### config.mk
export PLATFORM = asap7
export DESIGN_NAME = ttlx8_out_stage_flat
export DESIGN_NICKNAME = d
export VERILOG_FILES = /design/src/rtl/ttlx8_out_stage_if.sv /design/src/rtl/ttlx8_out_stage.sv /design/src/flat_wrapper.sv
export SDC_FILE = /design/constraint.sdc
export NUM_CORES = 1
export LEC_CHECK = 0
export BUFFER_PORTS_ARGS = -buffer_cell BUFx4_ASAP7_75t_R
export CORE_UTILIZATION = 25
export CORNER = WC
export CTS_CLUSTER_SIZE = 25
export DETAILED_ROUTE_END_ITERATION = 12
export PLACE_DENSITY = 0.56
export SYNTH_ARGS = -nofsm -noshare
export SYNTH_HDL_FRONTEND = slang
export SYNTH_SLANG_ARGS = --single-unit
### constraint.sdc
# times in ps, capacitances in fF
create_clock -name clk -period 430 [get_ports clk]
set_clock_uncertainty 10 [all_clocks]
set_input_delay 21.5 -clock clk [delete_from_list [all_inputs] [get_ports clk]]
set_output_delay 21.5 -clock clk [all_outputs]
set_load 5 [all_outputs]
### src/rtl/ttlx8_out_stage_if.sv
// Event bus from the real-time output buffer core into the TTL output stage.
interface ttlx8_out_stage_if #(
  parameter int NUM_CH = 8
);
  logic              counter_matched;
  logic [63+NUM_CH:0] rto_out;
  logic              timestamp_error;
  logic              overflow_error;

  modport master (output counter_matched, rto_out, timestamp_error, overflow_error);
  modport slave  (input  counter_matched, rto_out, timestamp_error, overflow_error);
endinterface

### src/rtl/ttlx8_out_stage.sv
// TTL output stage: per-channel level/pulse FSMs, override/invert pin register,
// event counter, last timestamp and sticky buffer error flags.

module ttlx8_ch #(
   parameter int PW_BITS = 16
) (
   input  logic               clk,
   input  logic               reset,
   input  logic               ev,
   input  logic               d,
   input  logic               mask,
   input  logic [PW_BITS-1:0] pw,
   output logic               lvl
);
   typedef enum logic {IDLE, PULSE} state_t;

   state_t             state, state_n;
   logic [PW_BITS-1:0] cnt, cnt_n;
   logic               lvl_n;

   always_ff @(posedge clk) begin
      if (reset) begin
         state <= IDLE;
         cnt   <= '0;
         lvl   <= 1'b0;
      end else begin
         state <= state_n;
         cnt   <= cnt_n;
         lvl   <= lvl_n;
      end
   end

   always_comb begin
      state_n = state;
      cnt_n   = cnt;
      lvl_n   = lvl;
      if (ev) begin
         // An event always wins, so a pulse-mode event in PULSE reloads the count.
         if (d && mask) begin
            lvl_n   = 1'b1;
            cnt_n   = (pw == '0) ? PW_BITS'(1) : pw;
            state_n = PULSE;
         end else begin
            lvl_n   = d;
            cnt_n   = '0;
            state_n = IDLE;
         end
      end else if (state == PULSE) begin
         if (cnt == PW_BITS'(1)) begin
            lvl_n   = 1'b0;
            cnt_n   = '0;
            state_n = IDLE;
         end else begin
            cnt_n = cnt - PW_BITS'(1);
         end
      end
   end
endmodule

module ttlx8_out_stage #(
   parameter int NUM_CH     = 8,
   parameter int PW_BITS    = 16,
   parameter int EVCNT_BITS = 32
) (
   input  logic                  clk,
   input  logic                  reset,
   ttlx8_out_stage_if.slave      bus,
   input  logic [NUM_CH-1:0]     pulse_mode_mask,
   input  logic [PW_BITS-1:0]    pulse_width,
   input  logic [NUM_CH-1:0]     override_en,
   input  logic [NUM_CH-1:0]     override_val,
   input  logic [NUM_CH-1:0]     invert,
   input  logic                  error_clear,
   output logic [NUM_CH-1:0]     ttl_out,
   output logic [EVCNT_BITS-1:0] event_count,
   output logic [63:0]           last_timestamp,
   output logic                  ts_err_sticky,
   output logic                  ovf_err_sticky
);
   logic [NUM_CH-1:0] lvl;

   ttlx8_ch #(.PW_BITS(PW_BITS)) u_ch [NUM_CH-1:0] (
      .clk   (clk),
      .reset (reset),
      .ev    (bus.counter_matched),
      .d     (bus.rto_out[NUM_CH-1:0]),
      .mask  (pulse_mode_mask),
      .pw    (pulse_width),
      .lvl   (lvl)
   );

   always_ff @(posedge clk) begin
      if (reset) begin
         ttl_out        <= '0;
         event_count    <= '0;
         last_timestamp <= '0;
         ts_err_sticky  <= 1'b0;
         ovf_err_sticky <= 1'b0;
      end else begin
         ttl_out <= ((override_en & override_val) | (~override_en & lvl)) ^ invert;
         if (bus.counter_matched) begin
            last_timestamp <= bus.rto_out[63+NUM_CH:NUM_CH];
            if (event_count != '1)
               event_count <= event_count + EVCNT_BITS'(1);
         end
         // Set has priority over clear.
         ts_err_sticky  <= bus.timestamp_error | (ts_err_sticky  & ~error_clear);
         ovf_err_sticky <= bus.overflow_error  | (ovf_err_sticky & ~error_clear);
      end
   end
endmodule

### src/flat_wrapper.sv
// flat-port wrapper written by rule: the top's interface ports become plain ports
module ttlx8_out_stage_flat 
#(
   parameter int NUM_CH     = 8,
   parameter int PW_BITS    = 16,
   parameter int EVCNT_BITS = 32
)
  (clk, reset, pulse_mode_mask, pulse_width, override_en, override_val, invert, error_clear, ttl_out, event_count, last_timestamp, ts_err_sticky, ovf_err_sticky, bus_counter_matched, bus_rto_out, bus_timestamp_error, bus_overflow_error);
  ttlx8_out_stage_if #(.NUM_CH(NUM_CH)) bus_i ();
  input  logic clk;
  input  logic reset;
  input  logic [NUM_CH-1:0] pulse_mode_mask;
  input  logic [PW_BITS-1:0] pulse_width;
  input  logic [NUM_CH-1:0] override_en;
  input  logic [NUM_CH-1:0] override_val;
  input  logic [NUM_CH-1:0] invert;
  input  logic error_clear;
  output logic [NUM_CH-1:0] ttl_out;
  output logic [EVCNT_BITS-1:0] event_count;
  output logic [63:0] last_timestamp;
  output logic ts_err_sticky;
  output logic ovf_err_sticky;
  input wire logic [$bits(bus_i.counter_matched)-1:0] bus_counter_matched;
  input wire logic [$bits(bus_i.rto_out)-1:0] bus_rto_out;
  input wire logic [$bits(bus_i.timestamp_error)-1:0] bus_timestamp_error;
  input wire logic [$bits(bus_i.overflow_error)-1:0] bus_overflow_error;
  assign bus_i.counter_matched = bus_counter_matched;
  assign bus_i.rto_out = bus_rto_out;
  assign bus_i.timestamp_error = bus_timestamp_error;
  assign bus_i.overflow_error = bus_overflow_error;
  ttlx8_out_stage #(.NUM_CH(NUM_CH), .PW_BITS(PW_BITS), .EVCNT_BITS(EVCNT_BITS)) u_core (.clk(clk), .reset(reset), .bus(bus_i), .pulse_mode_mask(pulse_mode_mask), .pulse_width(pulse_width), .override_en(override_en), .override_val(override_val), .invert(invert), .error_clear(error_clear), .ttl_out(ttl_out), .event_count(event_count), .last_timestamp(last_timestamp), .ts_err_sticky(ts_err_sticky), .ovf_err_sticky(ovf_err_sticky));
endmodule
After elaboration in Yosys (flattened, before gate mapping):

Index checks and enable logic that the tools add are counted.

* output and inout port bits: 106
* flip-flop bits (word level): 250

* add/sub/neg operators: 9
* bitwise operators: 10
* eq/ne operators: 9
* mux-type cells: 97
* reduce and logical (&&, ||, !) cells: 34

Operators by type and width (number)
* 2-to-1 mux 16 bit: 33
* == test 16 x 1 -> 1 bit, second input constant: 8
* subtractor 16 x 1 -> 16 bit, second input constant: 8
* 2-to-1 mux 1 bit: 64
* adder 32 x 1 -> 32 bit, second input constant: 1
* != test 32 bit, second input constant: 1
* nonzero test 2 bit: 16
* AND reduction 2 bit: 9
* bitwise AND 8 bit: 2
* zero test 16 bit: 1
* logical AND 1 bit: 8
* NOT 8 bit: 1
* OR 8 bit: 1
* bitwise XOR 8 bit: 1
* bitwise AND 1 bit: 2
* OR 1 bit: 2
* NOT 1 bit: 1

Longest topological paths before layout:

Gate-level depths: netlist (run 1).

* depth in word-level cells: 4
* mapped depth: 8

By module:

From an unflattened synthesis (run 1), not the netlist that was laid out.

* cell total of the unflattened synthesis: 1784
* area, all modules: 223.424 um^2

Modules (own cells, without submodules)
* ttlx8_ch: cells an instance 147, instances 8, area an instance 18.721 um^2
* ttlx8_out_stage: cells an instance 608, instances 1, area an instance 73.658 um^2

Worst setup path before layout (run 1):

OpenSTA, ideal clock, no wires.

* path kind: register to register
* start point: register u_core.event_count[11]
* end point: register u_core.event_count[1]
* data required time: 412.1 ps
* path slack: -49.4 ps
* cell stages (with the launch flop): 9
* clock period less this slack: 479.4 ps
* arrival: 461.5 ps
* buffers on the path: 3
* path through: DFFHQNx1 -> OR4x1 -> BUFx3 -> OR3x1 -> OR4x1 -> BUFx6f -> AO21x1 -> OA211x2 -> BUFx6f

* longest elaborated chain between the ends: 2

Ends and longest elaborated chain
* from (decl): RTL line ttlx8_out_stage.sv:75 `output logic [EVCNT_BITS-1:0] event_count,`
* from (signal assigned): RTL line ttlx8_out_stage.sv:104 `event_count <= event_count + EVCNT_BITS'(1);`
* != test 32 bit: RTL line ttlx8_out_stage.sv:103 `if (event_count != '1)`
* AND reduction 2 bit (no source line)

No other way between the ends.
A chain may end at the register's enable or synchronous reset.

Worst setup path in the final report (run 1):

* start point: register u_core.event_count[0]
* end point: register u_core.event_count[18]

* longest elaborated chain between the ends: 2
* elaborated cells on any way between the ends: 3
* those cells by class: add/sub: 1; eq/ne: 1; reduce/logical: 1

Ends and longest elaborated chain
* parallel branches: the longest is 2 deep, another holds adder 32 x 1 -> 32 bit

Several ways; the timed one is not identified.

==> impl_metrics.json, run 1 <==
{
  "first_iter_violations": 405,
  "syn_to_final_growth_pct": 28.0,
  "gp_congestion": 0.553,
  "path_clk_slew_ps": 21,
  "synth_comb_area_leader": "compound AO/OA/AOI/OAI gates",
  "yosys.area.top_type": "DFFHQNx1",
  "max_slew_margin_pct": 39.5,
  "hold-worst-slack_ps": 7.02,
  "ir_drop_v": 0.00249,
  "p_per_area_mw_per_mm2": 5670,
  "start_util_pct": 25.2,
  "postSynthNetCount": 1832,
  "final_cells": 2462,
  "hold_depth": 3,
  "tns_ps": -176,
  "reg2reg_slack_ps": -22,
  "cts_sinks": 250,
  "end_kind": "flip-flop",
  "synthTopCellsByArea": "DFFHQNx1 (35%), BUFx2 (7.4%), AO21x1 (5.6%)",
  "route.detailed.drc": 0,
  "p_int_uw": 1080,
  "p_comb_share_pct": 26.3,
  "m4WireLength_um": 539,
  "grt_pass1_vias": 16582,
  "netlist_instances": 1706,
  "seq_area_frac_synth_pct": 35.2,
  "numCtsBuffers": 18,
  "synth-simple-area-share_pct": 23.0,
  "num_rows": 106,
  "drive_above_1_share_pct": 45.0,
  "layout_common_cells": "BUFx2 (412), DFFHQNx1 (250), BUFx4 (230)",
  "clock_power_share_pct": 33.1,
  "r2r.worst_path.cells": 6,
  "rsz0062_at_grt": "true",
  "outcome": "complete, but fails checks",
  "drt_wl_total_um": 5790,
  "yosys.area_share.xor_xnor_pct": 3.48,
  "grt_pass1_wl_um": 8840,
  "grt.total_usage_pct": 7.08,
  "hold_end": "u_core.u_ch[4].cnt[8]$_SDFFE_PP0P_",
  "critPathLaunchType": "flip-flop",
  "die_area_sq_um": 948,
  "final_antenna_net_count": 0,
  "dr_wl_m3_um": 2740,
  "grt_max_degree": 60,
  "timing.rr.end": "u_core.event_count[18]$_SDFFE_PP0P_",
  "slew_viol_final": 0,
  "vias": 17682,
  "dp_hpwl_um": 3950,
  "min-delay-start": "pulse_width[8]",
  "layout_min_cycle_time_ps": 452,
  "antenna_cells": 0,
  "hp-class": "in -> reg",
  "m2Wirelength_um": 2370,
  "io_pins": 232,
  "cap_viol_max_count": 0,
  "switching_power_uw": 419,
  "max_freq_mhz": 2210,
  "grt.overflow.total": 0,
  "r2r_start": "u_core.event_count[0]$_SDFFE_PP0P_",
  "leakagePower_uw": 3.42,
  "final_common_cell": "BUFx2",
  "synthAdderAreaFrac_pct": 0,
  "num-nets-final": 2310,
  "worst_slew_pin_slew_ps": 194,
  "port_buffers": 231,
  "cp_max_fo": 8,
  "p_sw_share_pct": 27.8,
  "first_pass_iters": 4,
  "clock_path_buffers": 3,
  "placed_cells": 2146,
  "syn_area_sq_um": 207,
  "cp.required_ps": 536,
  "synth_warnings": 1,
  "cts_tree": "done",
  "violations": "negative setup slack",
  "seq_power_share_pct": 40.6,
  "critPathLaunch": "u_core.event_count[0]$_SDFFE_PP0P_",
  "fin_ws_ps": -22.2,
  "setup_viol": 23,
  "core_sq_um": 822,
  "chipWidth_um": 30.8,
  "clock_latency_ps": 126,
  "ys_types": 35,
  "synth_compound_area_share_pct": 25.8,
  "die_h_um": 30.8,
  "ys_seq_elements": 250,
  "wire_per_inst_um": 2.35,
  "criticalPathCategory": "reg -> reg",
  "period_share_pct": 105,
  "synth_top_cell_area_share_pct": 35.2,
  "ctsHtreeMaxLevel": 1,
  "cts_root_buffer": "BUFx8",
  "syn_avg_cell_area_sq_um": 0.121,
  "finalHoldViolations": 0,
  "routed_via_density": 7.18,
  "worstPathArrival_ps": 558
}
==> cells by family after synthesis <==
group	Yosys count
XOR/XNOR	45
flip-flops	250
AND/OR/NAND/NOR	513
buffers and inverters	439
AO/OA/AOI/OAI	459
==> registers in the layout (all words and copies together), names as in the netlist <==
name	cells
u_core.u_ch.state	8
u_core.ts_err_sticky	1
u_core.event_count	32
u_core.last_timestamp	64
u_core.u_ch.cnt	128
u_core.ovf_err_sticky	1
u_core.ttl_out	8
u_core.u_ch.lvl	8
==> power groups by stage <==
stage                     sequential, uW  combinational, uW  clock (uW)
final                                611                395         499
after global routing                 613                412         523
after CTS                            611                394         507
after detailed placement             627                355           0
after global placement               627                352           0
after floorplan                      627                279           0
==> critical path, cell delays in order (launching register included) <==
cell,delay [ps]
DFFHQNx1,80
OR5x1,99
OR2x2,45
OR4x1,76
BUFx6f,45
AO21x1,34
OA211x2,52
==> final cells by class <==
| type | instances | area (sq um) |
|---|---|---|
| multi-input cells | 1017 | 109 |
| well taps | 266 | 7.76 |
| inverters | 221 | 9.75 |
| fillers | 3707 | 557 |
| clock inverters | 1 | 0.102 |
| clock buffers | 31 | 7.68 |
| flip-flops and latches | 250 | 72.9 |
| repair buffers | 676 | 57.7 |
==> timing repair <==
item,in CTS,in global routing
gates cloned,1,0
setup buffers,6,4
resized for setup,4,4
hold buffers,273,0
endpoints found under the setup margin,22,29
pin swaps,12,6
endpoints found under the hold margin,136,0
==> worst max-delay path by stage <==
stage	to	slack, ps	cells after the start
after floorplan	u_core.event_count[1]$_SDFFE_PP0P_	-39	8
after global placement	u_core.event_count[27]$_SDFFE_PP0P_	-20	6
after detailed placement	u_core.event_count[27]$_SDFFE_PP0P_	-25	6
after CTS	u_core.event_count[18]$_SDFFE_PP0P_	-21	6
after global routing	u_core.event_count[18]$_SDFFE_PP0P_	-29	6
final	u_core.event_count[18]$_SDFFE_PP0P_	-22	6
==> stage by stage <==
step | util, % | cell area (sq um) | power [uW] | setup WS (ps)
2_1_floorplan | - | 208 | 906 | -38.5
3_3_place_gp | 28.7 | 236 | 980 | -20.0
3_5_place_dp | 28.7 | 236 | 983 | -24.9
4_1_cts | 32.2 | 265 | 1510 | -20.7
5_1_grt | 32.3 | 265 | 1550 | -28.8
6_report | 32.3 | 265 | 1510 | -22.2
==> cells in the mapped netlist <==
master / n
OR4x1: 18
XNOR2x2: 35
AO33x2: 1
AOI22x1: 14
AND5x1: 32
AND4x1: 52
OA211x2: 96
BUFx3: 4
AND2x2: 69
AO31x2: 2
OAI22x1: 18
OAI21x1: 10
NAND2x1: 127
AOI221x1: 11
AO221x1: 11
NAND3x1: 5
INVx1: 221
OA31x2: 2
NOR3x1: 3
OR2x2: 9
OA21x2: 43
BUFx2: 209
BUFx6f: 4
OR3x1: 28
AND3x1: 104
BUFx12f: 1
OR5x1: 8
AO21x1: 132
AO32x1: 44
AO22x1: 26
NOR2x1: 58
AOI21x1: 27
XOR2x2: 10
DFFHQNx1: 250
AOI211x1: 22
==> metal layers <==
metal  track usage (%)  share of wire [%]
M7                   0                  0
M4                1.50                9.3
M2                17.4                 41
M3                14.2                 47
M5                1.16                2.4
M6                   0                  0
No activity file was read; power rests on OpenSTA's default activity.
==> inputs of run 2 (changes only) <==
- PLACE_DENSITY: 0.56 -> not set
==> impl_metrics.json, run 2 (synthesis gave the netlist of run 1 again) <==
{
  "min-delay-start": "pulse_width[9]",
  "chipWidth_um": 30.8,
  "core_sq_um": 822,
  "setup_viol": 12,
  "tns_ps": -86.0,
  "fin_ws_ps": -13.2,
  "criticalPathCategory": "reg -> reg",
  "numCtsBuffers": 17,
  "largest_reg_flops": 128,
  "rsz0062_at_grt": "true",
  "worst_slew_pin_slew_ps": 195,
  "total_power_uw": 1430,
  "layout_common_cells": "BUFx2 (402), DFFHQNx1 (250), BUFx4 (230)",
  "grt.total_usage_pct": 7.05,
  "dp_hpwl_um": 3880,
  "max_freq_mhz": 2260,
  "max_slew_margin_pct": 39.0,
  "leakagePower_uw": 3.37,
  "critPathLaunchType": "flip-flop",
  "cp.required_ps": 535,
  "dr_wl_m3_um": 2710,
  "cp_max_fo": 10,
  "num_rows": 106,
  "first_pass_iters": 4,
  "grt_pass1_wl_um": 8800,
  "slew_viol_final": 0,
  "outcome": "complete, but fails checks",
  "port_buffers": 231,
  "layout_min_cycle_time_ps": 443,
  "vias": 17602,
  "gp_congestion": 0.552,
  "die_h_um": 30.8,
  "violations": "negative setup slack",
  "grt_max_degree": 52,
  "top_register": "u_core.u_ch.cnt",
  "ctsHtreeMaxLevel": 1,
  "final_common_cell": "BUFx2",
  "syn_to_final_growth_pct": 26.9,
  "r2r_start": "u_core.event_count[3]$_SDFFE_PP0P_",
  "critPathLaunch": "u_core.event_count[3]$_SDFFE_PP0P_",
  "end_kind": "flip-flop",
  "period_share_pct": 103,
  "final_cells": 2447,
  "clock_path_buffers": 3,
  "worstPathArrival_ps": 548,
  "io_pins": 232,
  "die_area_sq_um": 948,
  "final_antenna_net_count": 0,
  "cap_viol_max_count": 0,
  "start_util_pct": 25.2,
  "routed_via_density": 7.19,
  "grt_pass1_vias": 16447,
  "hold-worst-slack_ps": 2.95,
  "top_regs": "u_core.u_ch.cnt x128, u_core.last_timestamp x64, u_core.event_count x32",
  "drive_above_1_share_pct": 44.8,
  "cts_sinks": 250,
  "drt_wl_total_um": 5760,
  "route.detailed.drc": 0,
  "cts_root_buffer": "BUFx8",
  "hp-class": "in -> reg",
  "cts_tree": "done",
  "placed_cells": 2143,
  "antenna_cells": 0,
  "p_per_area_mw_per_mm2": 5440,
  "grt.overflow.total": 0,
  "wire_per_inst_um": 2.35,
  "clock_latency_ps": 127,
  "finalHoldViolations": 0,
  "final_core_util_pct": 32.0,
  "m2Wirelength_um": 2330,
  "first_iter_violations": 454,
  "m4WireLength_um": 583,
  "fillers": 3549,
  "path_clk_slew_ps": 24,
  "ir_drop_v": 0.00222,
  "num-nets-final": 2297
}
-- run 2: per-stage QoR --
step | area, sq um | setup slack (ps)
after floorplan | 208 | -38.5
after CTS | 263 | -15.1
final | 263 | -13.2
after global routing | 263 | -24.8
after global placement | 236 | -17.4
after detailed placement | 236 | -20.3
-- run 2: area by class of cell --
class | instances | area [sq um] | area share [%]
clock buffers | 23 | 5.72 | 2.17
clock inverters | 6 | 0.539 | 0.205
inverters | 221 | 9.75 | 3.71
multi-input cells | 1017 | 110 | 41.7
flip-flops and latches | 250 | 72.9 | 27.7
well taps | 266 | 7.76 | 2.95
repair buffers | 664 | 56.7 | 21.6
-- run 2: repair_timing --
action,in CTS,in global routing
setup endpoints to repair,20,29
pin swaps,14,2
setup buffers,4,1
hold buffers,270,0
endpoints found under the hold margin,126,0
gates resized for setup,5,4
-- run 2: worst paths after layout --
check,end,slack [ps],cells past startpoint
worst max-delay path,u_core.event_count[7]$_SDFFE_PP0P_,-13,6
worst min-delay path,u_core.u_ch[1].cnt[9]$_SDFFE_PP0P_,3,4
worst max register to register,u_core.event_count[7]$_SDFFE_PP0P_,-13,6
worst min register to register,u_core.u_ch[2].cnt[11]$_SDFFE_PP0P_,81,1
-- run 2: report_power, final --
| part | internal, uW | switching (uW) | leakage (uW) | total, uW |
|---|---|---|---|---|
| Sequential | 585 | 25.2 | 0.674 | 611 |
| Clock | 221 | 204 | 0.130 | 426 |
| Combinational | 207 | 184 | 2.57 | 394 |
| Total | 1010 | 413 | 3.37 | 1430 |
-- run 2: metal layers --
layer  part of all wire [%]  global-route usage (%)
M2                       40                    17.3
M3                       47                    14.0
M4                       10                    1.77
M5                      2.4                    1.16
M6                        0                       0
M7                        0                       0
-- run 2: worst max-delay path, cell delays in order, from the launching register on --
cell      delay (ps)
DFFHQNx1          80
OR5x1             98
OR2x2             44
OR4x1             69
BUFx6f            43
AO21x1            34
OA211x2           52
